[src/rtl/if_fetch.sv]
// Instruction fetch stage: owns the PC, issues word requests to instruction memory
// under a credit limit, and buffers in-order responses for the decode stage.
module if_fetch #(
  parameter logic [31:0] RESET_ADDR = 32'h0000_0000,
  parameter int unsigned FIFO_DEPTH = 2
) (
  input  logic        clk,
  input  logic        rst,
  output logic        imem_req_o,
  output logic [31:0] imem_addr_o,
  input  logic        imem_gnt_i,
  input  logic        imem_rvalid_i,
  input  logic [31:0] imem_rdata_i,
  input  logic        redirect_i,
  input  logic [31:0] redirect_addr_i,
  input  logic        stall_i,
  output logic [31:0] inst_o,
  output logic [31:0] inst_addr_o,
  output logic        inst_valid_o
);

  localparam int unsigned PW = $clog2(FIFO_DEPTH);
  localparam int unsigned CW = PW + 1;
  localparam logic [CW:0] DEPTH_W = (CW + 1)'(FIFO_DEPTH);
  localparam logic [31:0] NOP = 32'h0000_0013;

  logic [31:0]   pc_q, pc_d;
  logic [CW-1:0] inflight_q, inflight_d;
  logic [CW-1:0] discard_q, discard_d;
  logic [CW-1:0] count_q, count_d;
  logic [PW-1:0] rd_ptr_q, rd_ptr_d, wr_ptr_q, wr_ptr_d;
  logic [PW-1:0] tag_rd_q, tag_rd_d, tag_wr_q, tag_wr_d;
  logic [31:0]   buf_addr_q [FIFO_DEPTH];
  logic [31:0]   buf_inst_q [FIFO_DEPTH];
  logic [31:0]   tag_q      [FIFO_DEPTH];

  logic credit_ok, grant, resp, drop, push, pop;

  // A pop in this cycle does not return a credit; buffered words still count.
  assign credit_ok    = ({1'b0, inflight_q} + {1'b0, count_q}) < DEPTH_W;
  assign imem_req_o   = !rst && !redirect_i && credit_ok;
  assign imem_addr_o  = pc_q;
  assign grant        = imem_req_o && imem_gnt_i;
  assign resp         = imem_rvalid_i && (inflight_q != '0);
  assign drop         = redirect_i || (discard_q != '0);
  assign push         = resp && !drop;
  assign pop          = inst_valid_o && !stall_i && !redirect_i;

  assign inst_valid_o = (count_q != '0);
  assign inst_o       = inst_valid_o ? buf_inst_q[rd_ptr_q] : NOP;
  assign inst_addr_o  = inst_valid_o ? buf_addr_q[rd_ptr_q] : '0;

  always_comb begin
    pc_d       = pc_q;
    inflight_d = inflight_q + CW'(grant) - CW'(resp);
    discard_d  = discard_q;
    count_d    = count_q;
    rd_ptr_d   = rd_ptr_q;
    wr_ptr_d   = wr_ptr_q;
    tag_wr_d   = tag_wr_q + PW'(grant);
    tag_rd_d   = tag_rd_q + PW'(resp);
    if (redirect_i) begin
      pc_d      = {redirect_addr_i[31:2], 2'b00};
      // Every request still outstanding after this cycle belongs to the old path.
      discard_d = inflight_q - CW'(resp);
      count_d   = '0;
      rd_ptr_d  = '0;
      wr_ptr_d  = '0;
    end else begin
      if (grant) pc_d = pc_q + 32'd4;
      if (resp && (discard_q != '0)) discard_d = discard_q - CW'(1);
      count_d  = count_q + CW'(push) - CW'(pop);
      wr_ptr_d = wr_ptr_q + PW'(push);
      rd_ptr_d = rd_ptr_q + PW'(pop);
    end
  end

  always_ff @(posedge clk or posedge rst) begin
    if (rst) begin
      pc_q       <= RESET_ADDR;
      inflight_q <= '0;
      discard_q  <= '0;
      count_q    <= '0;
      rd_ptr_q   <= '0;
      wr_ptr_q   <= '0;
      tag_rd_q   <= '0;
      tag_wr_q   <= '0;
      for (int unsigned i = 0; i < FIFO_DEPTH; i++) begin
        buf_addr_q[i] <= '0;
        buf_inst_q[i] <= '0;
        tag_q[i]      <= '0;
      end
    end else begin
      pc_q       <= pc_d;
      inflight_q <= inflight_d;
      discard_q  <= discard_d;
      count_q    <= count_d;
      rd_ptr_q   <= rd_ptr_d;
      wr_ptr_q   <= wr_ptr_d;
      tag_rd_q   <= tag_rd_d;
      tag_wr_q   <= tag_wr_d;
      if (grant) tag_q[tag_wr_q] <= pc_q;
      if (push) begin
        buf_addr_q[wr_ptr_q] <= tag_q[tag_rd_q];
        buf_inst_q[wr_ptr_q] <= imem_rdata_i;
      end
    end
  end

  a_rvalid_has_inflight: assert property (@(posedge clk) disable iff (rst)
    imem_rvalid_i |-> (inflight_q != '0));

endmodule
[config.mk]
export PLATFORM = ihp-sg13g2
export DESIGN_NAME = if_fetch
export DESIGN_NICKNAME = d
export VERILOG_FILES = /design/src/rtl/if_fetch.sv
export SDC_FILE = /design/constraint.sdc
export NUM_CORES = 1
export LEC_CHECK = 0
export ABC_AREA = 0
export BUFFER_PORTS_ARGS = -buffer_cell sg13g2_buf_1
export CORE_ASPECT_RATIO = 0.8
export CORE_MARGIN = 24
export CORE_UTILIZATION = 62
export CTS_CLUSTER_SIZE = 4
export DETAILED_ROUTE_END_ITERATION = 10
export PLACE_DENSITY = 0.88
export SLEW_MARGIN = 10
export SYNTH_ARGS = -nofsm -noshare
export SYNTH_HDL_FRONTEND = slang
export SYNTH_SLANG_ARGS = --single-unit
[constraint.sdc]
create_clock -name clk -period 7.69 [get_ports clk]
set_input_delay 1.1535 -clock clk [delete_from_list [all_inputs] [get_ports clk]]
set_output_delay 1.1535 -clock clk [all_outputs]
set_load 0.03 [all_outputs]
# == Word-level counts from Yosys, hierarchy flattened ==
# Cells that the tools add are included.
# classes
bitwise,4
n_mul,0
order_cmp,7
n_reduce_logical,20
n_shift,0
eq_ne,0
div_mod_pow,0
n_mux,25
addsub,12
# op_table
cell,n
two-way mux 32 bit,15
bitwise mux 64 bit,3
demux 32 bit (select 1 bit),2
adder 32 x 3 -> 32 bit (second input constant),1
logical AND 1 bit,10
nonzero test 2 bit,5
>= comparator 2 bit (second input constant),4
NOT 1 -> 2 bit,4
two-way mux 2 bit,3
subtractor 2 x 1 -> 2 bit,3
adder 1 bit,4
adder 2 x 1 -> 2 bit,2
zero test 1 bit,4
less-than comparator 2 x 1 -> 1 bit (second input constant),2
adder 2 x 2 -> 3 bit,1
less-than comparator 3 x 2 -> 1 bit (second input constant),1
two-way mux 1 bit,2
subtractor 2 x 1 -> 2 bit (second input constant),1
logical OR 1 bit,1
# totals
in_bits,70
wordCells,82
mem_bits_ro,0
n_memories,0
latchBits,0
register_bits,234
output_inout_bits,98
ram_bits,0

# == Longest topological paths before layout ==
# Gate-level depths: netlist of run 1.
# logic_depth
ltp_word,7
ltp_mapped,9
mapped_depth_nobuf,5

# == Least setup slack after synthesis of run 1 ==
# No wires, ideal clock.
# synth_timing
path_type,in2out
from,input port redirect_i
to,output port imem_req_o
path_slack_ps,4967
n_path_buf,1
required_time_ps,6536
stages,3
arrival_ps,1570
path_cell_list,buf_4 nor4_2 and2_1
# synth_between
elab_chain_cells,3
# synth_rtl
element,line_no,source
from (decl),14,"input logic redirect_i,"
zero test 1 bit,41,assign imem_req_o = !rst && !redirect_i && credit_ok;
logical AND 1 bit (2 in series),41,
to (decl),9,"output logic imem_req_o,"
# No other way between the ends.

# == Worst setup path after layout of run 1 ==
# layout_timing
from,register count_q[1]
to,output port inst_o[17]
# layout_between
elab_chain_cells,2
# layout_rtl
element,line_no,source
from (decl),30,"logic [CW-1:0] count_q, count_d;"
from (signal assigned),97,count_q <= count_d;
nonzero test 2 bit,49,assign inst_valid_o = (count_q != '0);
two-way mux 32 bit,50,assign inst_o = inst_valid_o ? buf_inst_q[rd_ptr_q] : NOP;
to (decl),17,"output logic [31:0] inst_o,"
# No other way between the ends.

==> results of run 1 <==
[area by class of cell]
class,count,area share
Clock buffer,65,0.118
Tie cell,4,0.00124
Multi-Input combinational cell,715,0.319
Timing Repair Buffer,289,0.0897
Inverter,14,0.00326
Sequential cell,224,0.469
[placed cells by master (no fill, tap or decap), types with 4 or more instances in the layout]
cell / n
nor2b_1: 36
buf_16: 56
mux2_1: 117
xor2_1: 9
a22oi_1: 9
a21oi_1: 126
xnor2_1: 8
a21o_1: 4
buf_1: 289
inv_1: 14
dfrbpq_1: 224
nand2b_1: 73
nand3_1: 21
o21ai_1: 74
nor3_1: 5
nand4_1: 12
nor2_1: 47
nand2_1: 149
tielo: 4
buf_8: 9
[critical path: cells and delay by family, from the launching register on]
kind            cells  cell delay (ns)
compound gates      1             0.09
buf+inv             5             1.05
flops               1             0.22
simple gates        1             0.23
[metal layers]
| metal | part of all wire | track usage | vias up |
|---|---|---|---|
| Metal1 | - | - | 4263 |
| Metal2 | 0.55 | 0.262 | 3859 |
| Metal3 | 0.42 | 0.151 | 257 |
| Metal4 | 0.037 | 0.00121 | 0 |
| Metal5 | 0 | 0 | - |
[power groups by stage]
stage	combinational (mW)	clock, mW	sequential (mW)
after floorplan	0.419	0	2.22
after global placement	0.507	0	2.23
after detailed placement	0.532	0	2.25
after CTS	0.548	1.57	2.24
after global routing	0.606	1.61	2.27
final	0.549	1.56	2.24
[cell families after synthesis]
logic type / Yosys count
AOI/OAI and AO/OA: 214
buffers and inverters: 109
DFF: 224
xor gates and xnor gates: 17
muxes: 117
other: 1
and+or+nand+nor: 367
[stage by stage]
stage	area (µm²)	hold slack, ns	setup slack (ns)
after CTS	23400	0.282	4.58
after detailed placement	20600	0.275	4.50
after global placement	20600	0.270	4.55
final	23400	0.281	4.61
after global routing	23400	0.299	4.43
after floorplan	19400	0.260	2.54
[registers in the layout, summed over array words and instances (netlist names)]
name,count
buf_inst_q,64
tag_rd_q,1
imem_addr_o,30
rd_ptr_q,1
buf_addr_q,60
count_q,2
tag_q,60
tag_wr_q,1
inflight_q,2
discard_q,2
wr_ptr_q,1
[how the worst max path moves through the flow]
stage	from	end	slack (ns)	depth (start not counted)
floorplan	rst	buf_addr_q[10]$_DFFE_PP0P_	2.54	1
global placement	imem_rvalid_i	buf_inst_q[55]$_DFFE_PP0P_	4.55	9
detailed placement	imem_rvalid_i	buf_inst_q[46]$_DFFE_PP0P_	4.50	9
CTS	count_q[1]$_DFF_PP0_	inst_o[17]	4.58	7
global route	count_q[1]$_DFF_PP0_	inst_o[17]	4.43	7
finish	count_q[1]$_DFF_PP0_	inst_o[17]	4.61	7
==> summary.txt, run 1 <==
Synth
  – Mapped Area: 0.0194 mm²
  – Mux cell area share after synthesis: 0.109
  – Complex-gate fraction of the synthesized area: 0.102
  – Primary FF master, synth: dfrbpq_1
  – Syn Inst Count: ~1,000
  – Yosys warning count: 1
  – Number of synthesized register bits: 224
  – Simple-Gate Fraction of Synth Area: 0.159
  – Leading cell types by count after synthesis: 224 x dfrbpq_1, 149 x nand2_1, 126 x a21oi_1
  – Seq/Total Area, Yosys: 0.565
  – Avg Inst Size Synth: 18.5 µm²
  – Post-synthesis xor/xnor area fraction: 0.0127
  – Count leader, synth: dfrbpq_1
  – Unique cell type count in the Yosys netlist: 32
  – Combinational family with the most area after synthesis: simple AND/OR/NAND/NOR gates
  – Synth area leaders: dfrbpq_1 56%, mux2_1 11%, a21oi_1 5.9%
  – Post-synth top area share: 0.565
  – Dominant cell type by area after synthesis: dfrbpq_1

Setup path
  – Worst path cell trace: nor2_1 -> buf_1 -> buf_1 -> buf_1 -> buf_1 -> a21oi_1 -> buf_1
  – FF-to-FF path depth: 8
  – Crit path max fanout: 8
  – Max incr delay on CP: between 0.2 and 0.25 ns
  – Slowest stage cell, crit path: nor2_1
  – CP required: 6.54 ns
  – Reg2reg start: inflight_q[0]$_DFF_PP0_
  – Worst Path Arrival: 1.92 ns
  – Startpoint Class: flop
  – Most used cell, CP: buf_1
  – Reg2reg setup slack: 5.49 ns
  – Kind of critical path: reg2out
  – Reg-to-reg endpoint: buf_inst_q[33]$_DFFE_PP0P_
  – CP endpoint kind: output pin

Routing
  – Drt drc: 0
  – DR pass1 iterations: 5
  – Number of routed nets with antenna violations: 0
  – Vias: 8,379
  – Initial DRC Count: 467
  – Routed len/inst: 29.9 µm
  – Metal3 wire len: 16,300 µm
  – Metal4 wire len: 1450 µm
  – DRT Metal2 WL: 21,400 µm
  – Final WL: 39,100 µm
  – DR vias/cell: around 6.4

Power and ir drop
  – Flop pwr share: 0.515
  – Switch share: 0.199
  – Internal power: 3.49 mW
  – Switching pwr: 0.864 mW
  – Clock share of power: 0.359
  – Leakage: roughly 660 nW
  – Total power: 4.35 mW
  – Peak supply drop: 2.50 mV
  – Part of the power in combinational logic: 0.126
  – Pwr dens: 186 mW/mm²

Hold path
  – WHS Endpoint: buf_addr_q[30]$_DFFE_PP0P_
  – Min-delay worst type: reg2reg
  – Hold Path Depth: 2
  – Min-delay src: buf_addr_q[30]$_DFFE_PP0P_

Clock tree
  – CTS buffer count: 65
  – Post-CTS Setup Bufs: 0
  – TritonCTS clock tree: built
  – CTS root buf: buf_8
  – Worst-path clk slew: roughly 0.02 ns
  – Clk Latency, worst-skew pair: 0.32 ns
  – # H-tree levels: 3
  – Clock Path Buffers: 3
  – Cts hold-fix bufs: 0
  – Post-CTS Resized: 0
  – CTS Sinks: approximately 220

Die
  – Die Ht: a little over 200 µm
  – Die W: 246 µm
  – Initial core utilization: 0.634
  – # Taps: 0
  – # rows: 41
  – Top Ports: approximately 170
  – Die footprint: between 0.05 and 0.06 mm²
  – Core box area: 0.0306 mm²

GRT
  – Gr ovfl total: 0
  – GR Util All Layers: 0.100
  – Number of antenna violations at the first check in global routing: 0
  – Largest net degree at the start of global routing: 9
  – First-pass GRT wire length: 60,200 µm
  – Vias in the first global route: approximately 8,400

Timing
  – Final hold violations: 0
  – Period minus WS final: 3.08 ns
  – Final period utilization: 0.400
  – Endpoints failing setup: 0
  – Slew headroom: 0.845
  – Worst-margin pin slew: 0.388 ns
  – Worst-case clock skew: 0.00789 ns
  – Slew Viols, Final: 0
  – Max-fanout violation count: 0
  – Fmax: about 0.33 GHz
  – RSZ-0062 raised after global routing: no
  – TNS Setup: 0 ns

Final layout
  – N_diodes: 0
  – Layout overhead on the synthesized area: 20.3%
  – Non-Filler Instances: 1,311
  – Nets@finish: 1,383
  – Final core utilization: 0.763
  – Share of cells above drive strength 1: 0.0526
  – Multi-input logic area: 0.00744 mm²
  – Sequential cell area: approximately 0.011 mm²
  – Fillers: 1,150

Run status
  – Status: complete, no violations

Placed design
  – GP Congestion: 0.545
  – HPWL Detailed: around 29,000 µm
  – Port Buffers: 161
  – Placed cells: 1,246

Flow run
  – Max Cap Violations: 0
Power figures use the tool's default switching activity.
==> run 2, diff against run 1 <==
--- a/config.mk
+++ b/config.mk
@@ -5,14 +5,14 @@
 export SDC_FILE = /design/constraint.sdc
 export NUM_CORES = 1
 export LEC_CHECK = 0
-export ABC_AREA = 0
+export ABC_AREA = 1
 export BUFFER_PORTS_ARGS = -buffer_cell sg13g2_buf_1
 export CORE_ASPECT_RATIO = 0.8
 export CORE_MARGIN = 24
-export CORE_UTILIZATION = 62
+export CORE_UTILIZATION = 51
 export CTS_CLUSTER_SIZE = 4
 export DETAILED_ROUTE_END_ITERATION = 10
-export PLACE_DENSITY = 0.88
+export PLACE_DENSITY = 0.78
 export SLEW_MARGIN = 10
 export SYNTH_ARGS = -nofsm -noshare
 export SYNTH_HDL_FRONTEND = slang
==> constraint.sdc (replaced) <==
create_clock -name clk -period 2.6 [get_ports clk]
set_input_delay 0.39 -clock clk [delete_from_list [all_inputs] [get_ports clk]]
set_output_delay 0.39 -clock clk [all_outputs]
set_load 0.03 [all_outputs]
==> summary.txt, run 2 <==
Run status
  – Status: complete, no violations

Setup path
  – Worst path cell trace: nand3_1 -> buf_4 -> nor3_2 -> nand4_1 -> nor3_2 -> nand4_1 -> nor3_2 -> nand4_1 -> nor3_2 -> nand3_1 -> nand2_1 -> nand3_1 -> nand2_1
  – Most used cell, CP: nor3_2
  – Crit path max-delay family: simple AND/OR/NAND/NOR gates
  – Startpoint Class: flop
  – CP required: 2.81 ns (-3.73 ns)
  – Crit path max fanout: 7 (-1)
  – Crit path buffers/inverters: 1 (-4)
  – CP endpoint kind: flop
  – Worst Path Arrival: 2.44 ns (+0.52 ns)
  – Max incr delay on CP: 0.25 ns (+0.02 ns)
  – Kind of critical path: reg2reg
  – Slowest stage cell, crit path: dfrbpq_1

Synth
  – Combinational family with the most area after synthesis: compound AO/OA/AOI/OAI gates
  – Number of synthesized register bits: 224 (unchanged)
  – Mux cell area share after synthesis: 0.0852 (-0.0241)
  – Synth area leaders: dfrbpq_1 58%, o21ai_1 8.6%, mux2_1 8.5%
  – Dominant cell type by area after synthesis: dfrbpq_1
  – Avg Inst Size Synth: 17.3 µm² (-6.5%)
  – Count leader, synth: dfrbpq_1
  – Simple-Gate Fraction of Synth Area: 0.0992 (-0.0603)
  – Post-synth top area share: 0.579 (+0.0141)
  – Mapped Area: 0.0190 mm² (-2.4%)
  – Seq/Total Area, Yosys: 0.579 (+0.0141)
  – Primary FF master, synth: dfrbpq_1
  – Syn Inst Count: 1,095 (+4.4%)
  – Yosys warning count: 1 (unchanged)
  – Post-synthesis xor/xnor area fraction: 0.0107 (-0.00198)
  – Unique cell type count in the Yosys netlist: 28 (-13%)
  – Complex-gate fraction of the synthesized area: 0.151 (+0.0496)
  – Leading cell types by count after synthesis: 224 x dfrbpq_1, 180 x o21ai_1, 139 x nand2_1

Final layout
  – Max FFs per register: 64 (unchanged)
  – Most common cell after layout, fill and taps aside: buf_1
  – Biggest register: buf_inst_q
  – Share of cells above drive strength 1: 0.0630 (+0.0104)
  – Layout overhead on the synthesized area: 23.1%
  – Sequential cell area: 0.0110 mm² (unchanged)
  – Fillers: 1,670 (+45%)
  – N_diodes: 0 (unchanged)
  – Largest regs: buf_inst_q: 64 flops, buf_addr_q: 60 flops, tag_q: 60 flops
  – Design area: 0.0233 mm² (-0.23%)
  – Multi-input logic area: 0.00657 mm² (-12%)
  – Most frequent cells in the layout: 291 x buf_1, 224 x dfrbpq_1, 180 x o21ai_1
  – Nets@finish: 1,453 (+5.1%)

Power and ir drop
  – Pwr dens: 562 mW/mm² (+200%)
  – Flop pwr share: 0.506 (-0.009)
  – Switch share: 0.210 (+0.0117)
  – Internal power: 10.3 mW (+200%)
  – Leakage: 963 nW (+46%)
  – Clock share of power: 0.353 (-0.006)
  – Switching pwr: 2.75 mW (+220%)
  – Part of the power in combinational logic: 0.141 (+0.015)
  – Peak supply drop: 6.78 mV (+170%)

Timing
  – Final period utilization: 0.859
  – TNS Setup: 0 ns (unchanged)
  – Slew headroom: 0.851 (+0.00550)
  – Worst-case clock skew: 0.00519 ns (-0.00270 ns)
  – Endpoints failing setup: 0 (unchanged)
  – Worst-margin pin slew: 0.375 ns (-0.0138 ns)
  – Fmax: 0.448 GHz
  – Slew Viols, Final: 0 (unchanged)
  – Final hold violations: 0 (unchanged)
  – Max-fanout violation count: 0 (unchanged)
  – Period minus WS final: roughly 2.2 ns
  – RSZ-0062 raised after global routing: no

Placed design
  – Port Buffers: 161 (unchanged)
  – HPWL Detailed: 29,400 µm (+1.8%)
  – Area after DPL: 0.0205 mm² (-0.36%)
  – GP Congestion: 0.553 (+1.3%)

Routing
  – Drt drc: 0 (unchanged)
  – DR vias/cell: 6.03 (-5.7%)
  – Vias: 8,322 (-0.68%)
  – Routed len/inst: 28.0 µm (-6.1%)
  – Metal3 wire len: 17,500 µm (+7.1%)
  – Final WL: 38,700 µm (-1.1%)
  – DRT Metal2 WL: 20,400 µm (-4.5%)
  – Metal4 wire len: 848 µm (-42%)
  – Number of routed nets with antenna violations: 0 (unchanged)
  – Initial DRC Count: 389 (-17%)
  – DR pass1 iterations: 4 (-1)

Die
  – Initial core utilization: 0.529 (-0.105)
  – # Taps: 0 (unchanged)
  – Die footprint: 0.0581 mm² (+14%)
  – Die W: 264 µm (+7.2%)
  – # rows: 44 (+7.3%)
  – Die Ht: 220 µm (+6.8%)
  – Top Ports: 168 (unchanged)
  – Core box area: 0.0358 mm² (+17%)

Clock tree
  – CTS root buf: buf_8
  – TritonCTS clock tree: built
  – Clk Latency, worst-skew pair: 0.33 ns (about the same)
  – Clock Path Buffers: 3 (unchanged)
  – CTS buffer count: 65 (unchanged)
  – CTS Sinks: 224 (unchanged)
  – Cts hold-fix bufs: 0 (unchanged)
  – # H-tree levels: 3 (unchanged)
  – Worst-path clk slew: 0.02 ns (about the same)

GRT
  – Number of antenna violations at the first check in global routing: 0 (unchanged)
  – Largest net degree at the start of global routing: 9 (unchanged)
  – Grt peak-use layer: Metal2
  – Gr ovfl total: 0 (unchanged)
  – Grt Metal3 use: 0.143 (-0.00761)
  – First-pass GRT wire length: 59,500 µm (-1.1%)
  – Vias in the first global route: 8,663 (+2.8%)
  – Metal4 Use GR: 0.00217 (+0.000966)
  – GR Util All Layers: 0.0867 (-0.0135)
  – Metal2 Usage GRT: 0.208 (-0.0535)

Flow run
  – Max Cap Violations: 0 (unchanged)

Hold path
  – Min-delay worst type: in2reg
run 2: cell count changes after synthesis, sizes merged, moves of 18 or more:
cell / delta
nand2b: -69
nor2b: -36
inv: +127
a22oi: +18
mux2: -28
o21ai: +106
a21oi: -25
run 2: kinds of logic (layout without fill, tap and decap cells):
kind of cell	after synthesis	count (layout)
simple gates	235	235
mux	89	89
other cells	1	4
compound gates	310	310
xor+xnor	14	14
buf+inv	222	505
flops	224	224
run 2: layer usage:
layer | share of wire | up-vias
Metal1 | - | 4378
Metal2 | 0.53 | 3813
Metal3 | 0.45 | 131
Metal4 | 0.022 | 0
Metal5 | 0 | -
run 2: power groups by stage:
stage	clock, mW	sequential, mW	combinational, mW
3_3_place_gp	0	6.62	1.75
6_report	4.63	6.64	1.84
3_5_place_dp	0	6.66	1.83
4_1_cts	4.65	6.64	1.85
5_1_grt	4.78	6.72	2.05
2_1_floorplan	0	6.56	1.34
run 2: final timing paths:
check | startpoint | to | slack [ns] | cells after the start
max | imem_addr_o[2]$_DFFE_PP0P_ | imem_addr_o[31]$_DFFE_PP0P_ | 0.37 | 13
min | imem_rdata_i[15] | buf_inst_q[47]$_DFFE_PP0P_ | 0.25 | 3
max reg2reg | imem_addr_o[2]$_DFFE_PP0P_ | imem_addr_o[31]$_DFFE_PP0P_ | 0.37 | 13
min reg2reg | buf_inst_q[20]$_DFFE_PP0P_ | buf_inst_q[20]$_DFFE_PP0P_ | 0.29 | 2
max in group asynchronous | rst | imem_addr_o[9]$_DFFE_PP0P_ | 1.05 | 7
min in group asynchronous | rst | buf_inst_q[32]$_DFFE_PP0P_ | 0.33 | 2
run 2: layout make-up:
type                       count  area share
multi-input combinational    648       0.282
clock buffer                  65       0.118
timing repair buffer         299      0.0948
inverter                     141      0.0338
tie                            4     0.00124
sequential                   224       0.471
run 2: metrics by stage:
step	setup WS [ns]	instances	hold slack (ns)	power (mW)	util
floorplan	0.351	1098	0.268	7.90	-
global placement	0.250	1314	0.277	8.37	0.573
CTS	0.278	1379	0.221	13.1	0.650
global route	0.0282	1381	0.227	13.6	0.651
detailed placement	0.123	1314	0.282	8.48	0.573
finish	0.366	1381	0.250	13.1	0.651
run 2: worst register-to-register path, stage delays in order (launching register included):
cell and delay (ns):
dfrbpq_1 0.25, nand3_1 0.11, buf_4 0.11, nor3_2 0.13, nand4_1 0.19, nor3_2 0.18
nand4_1 0.18, nor3_2 0.18, nand4_1 0.21, nor3_2 0.20, nand3_1 0.14, nand2_1 0.07
nand3_1 0.11, nand2_1 0.05
run 2: repair_timing:
action                                  CTS  global route
gates resized for setup                   0             0
endpoints found under the setup margin    0             4
setup buffers                             0             2
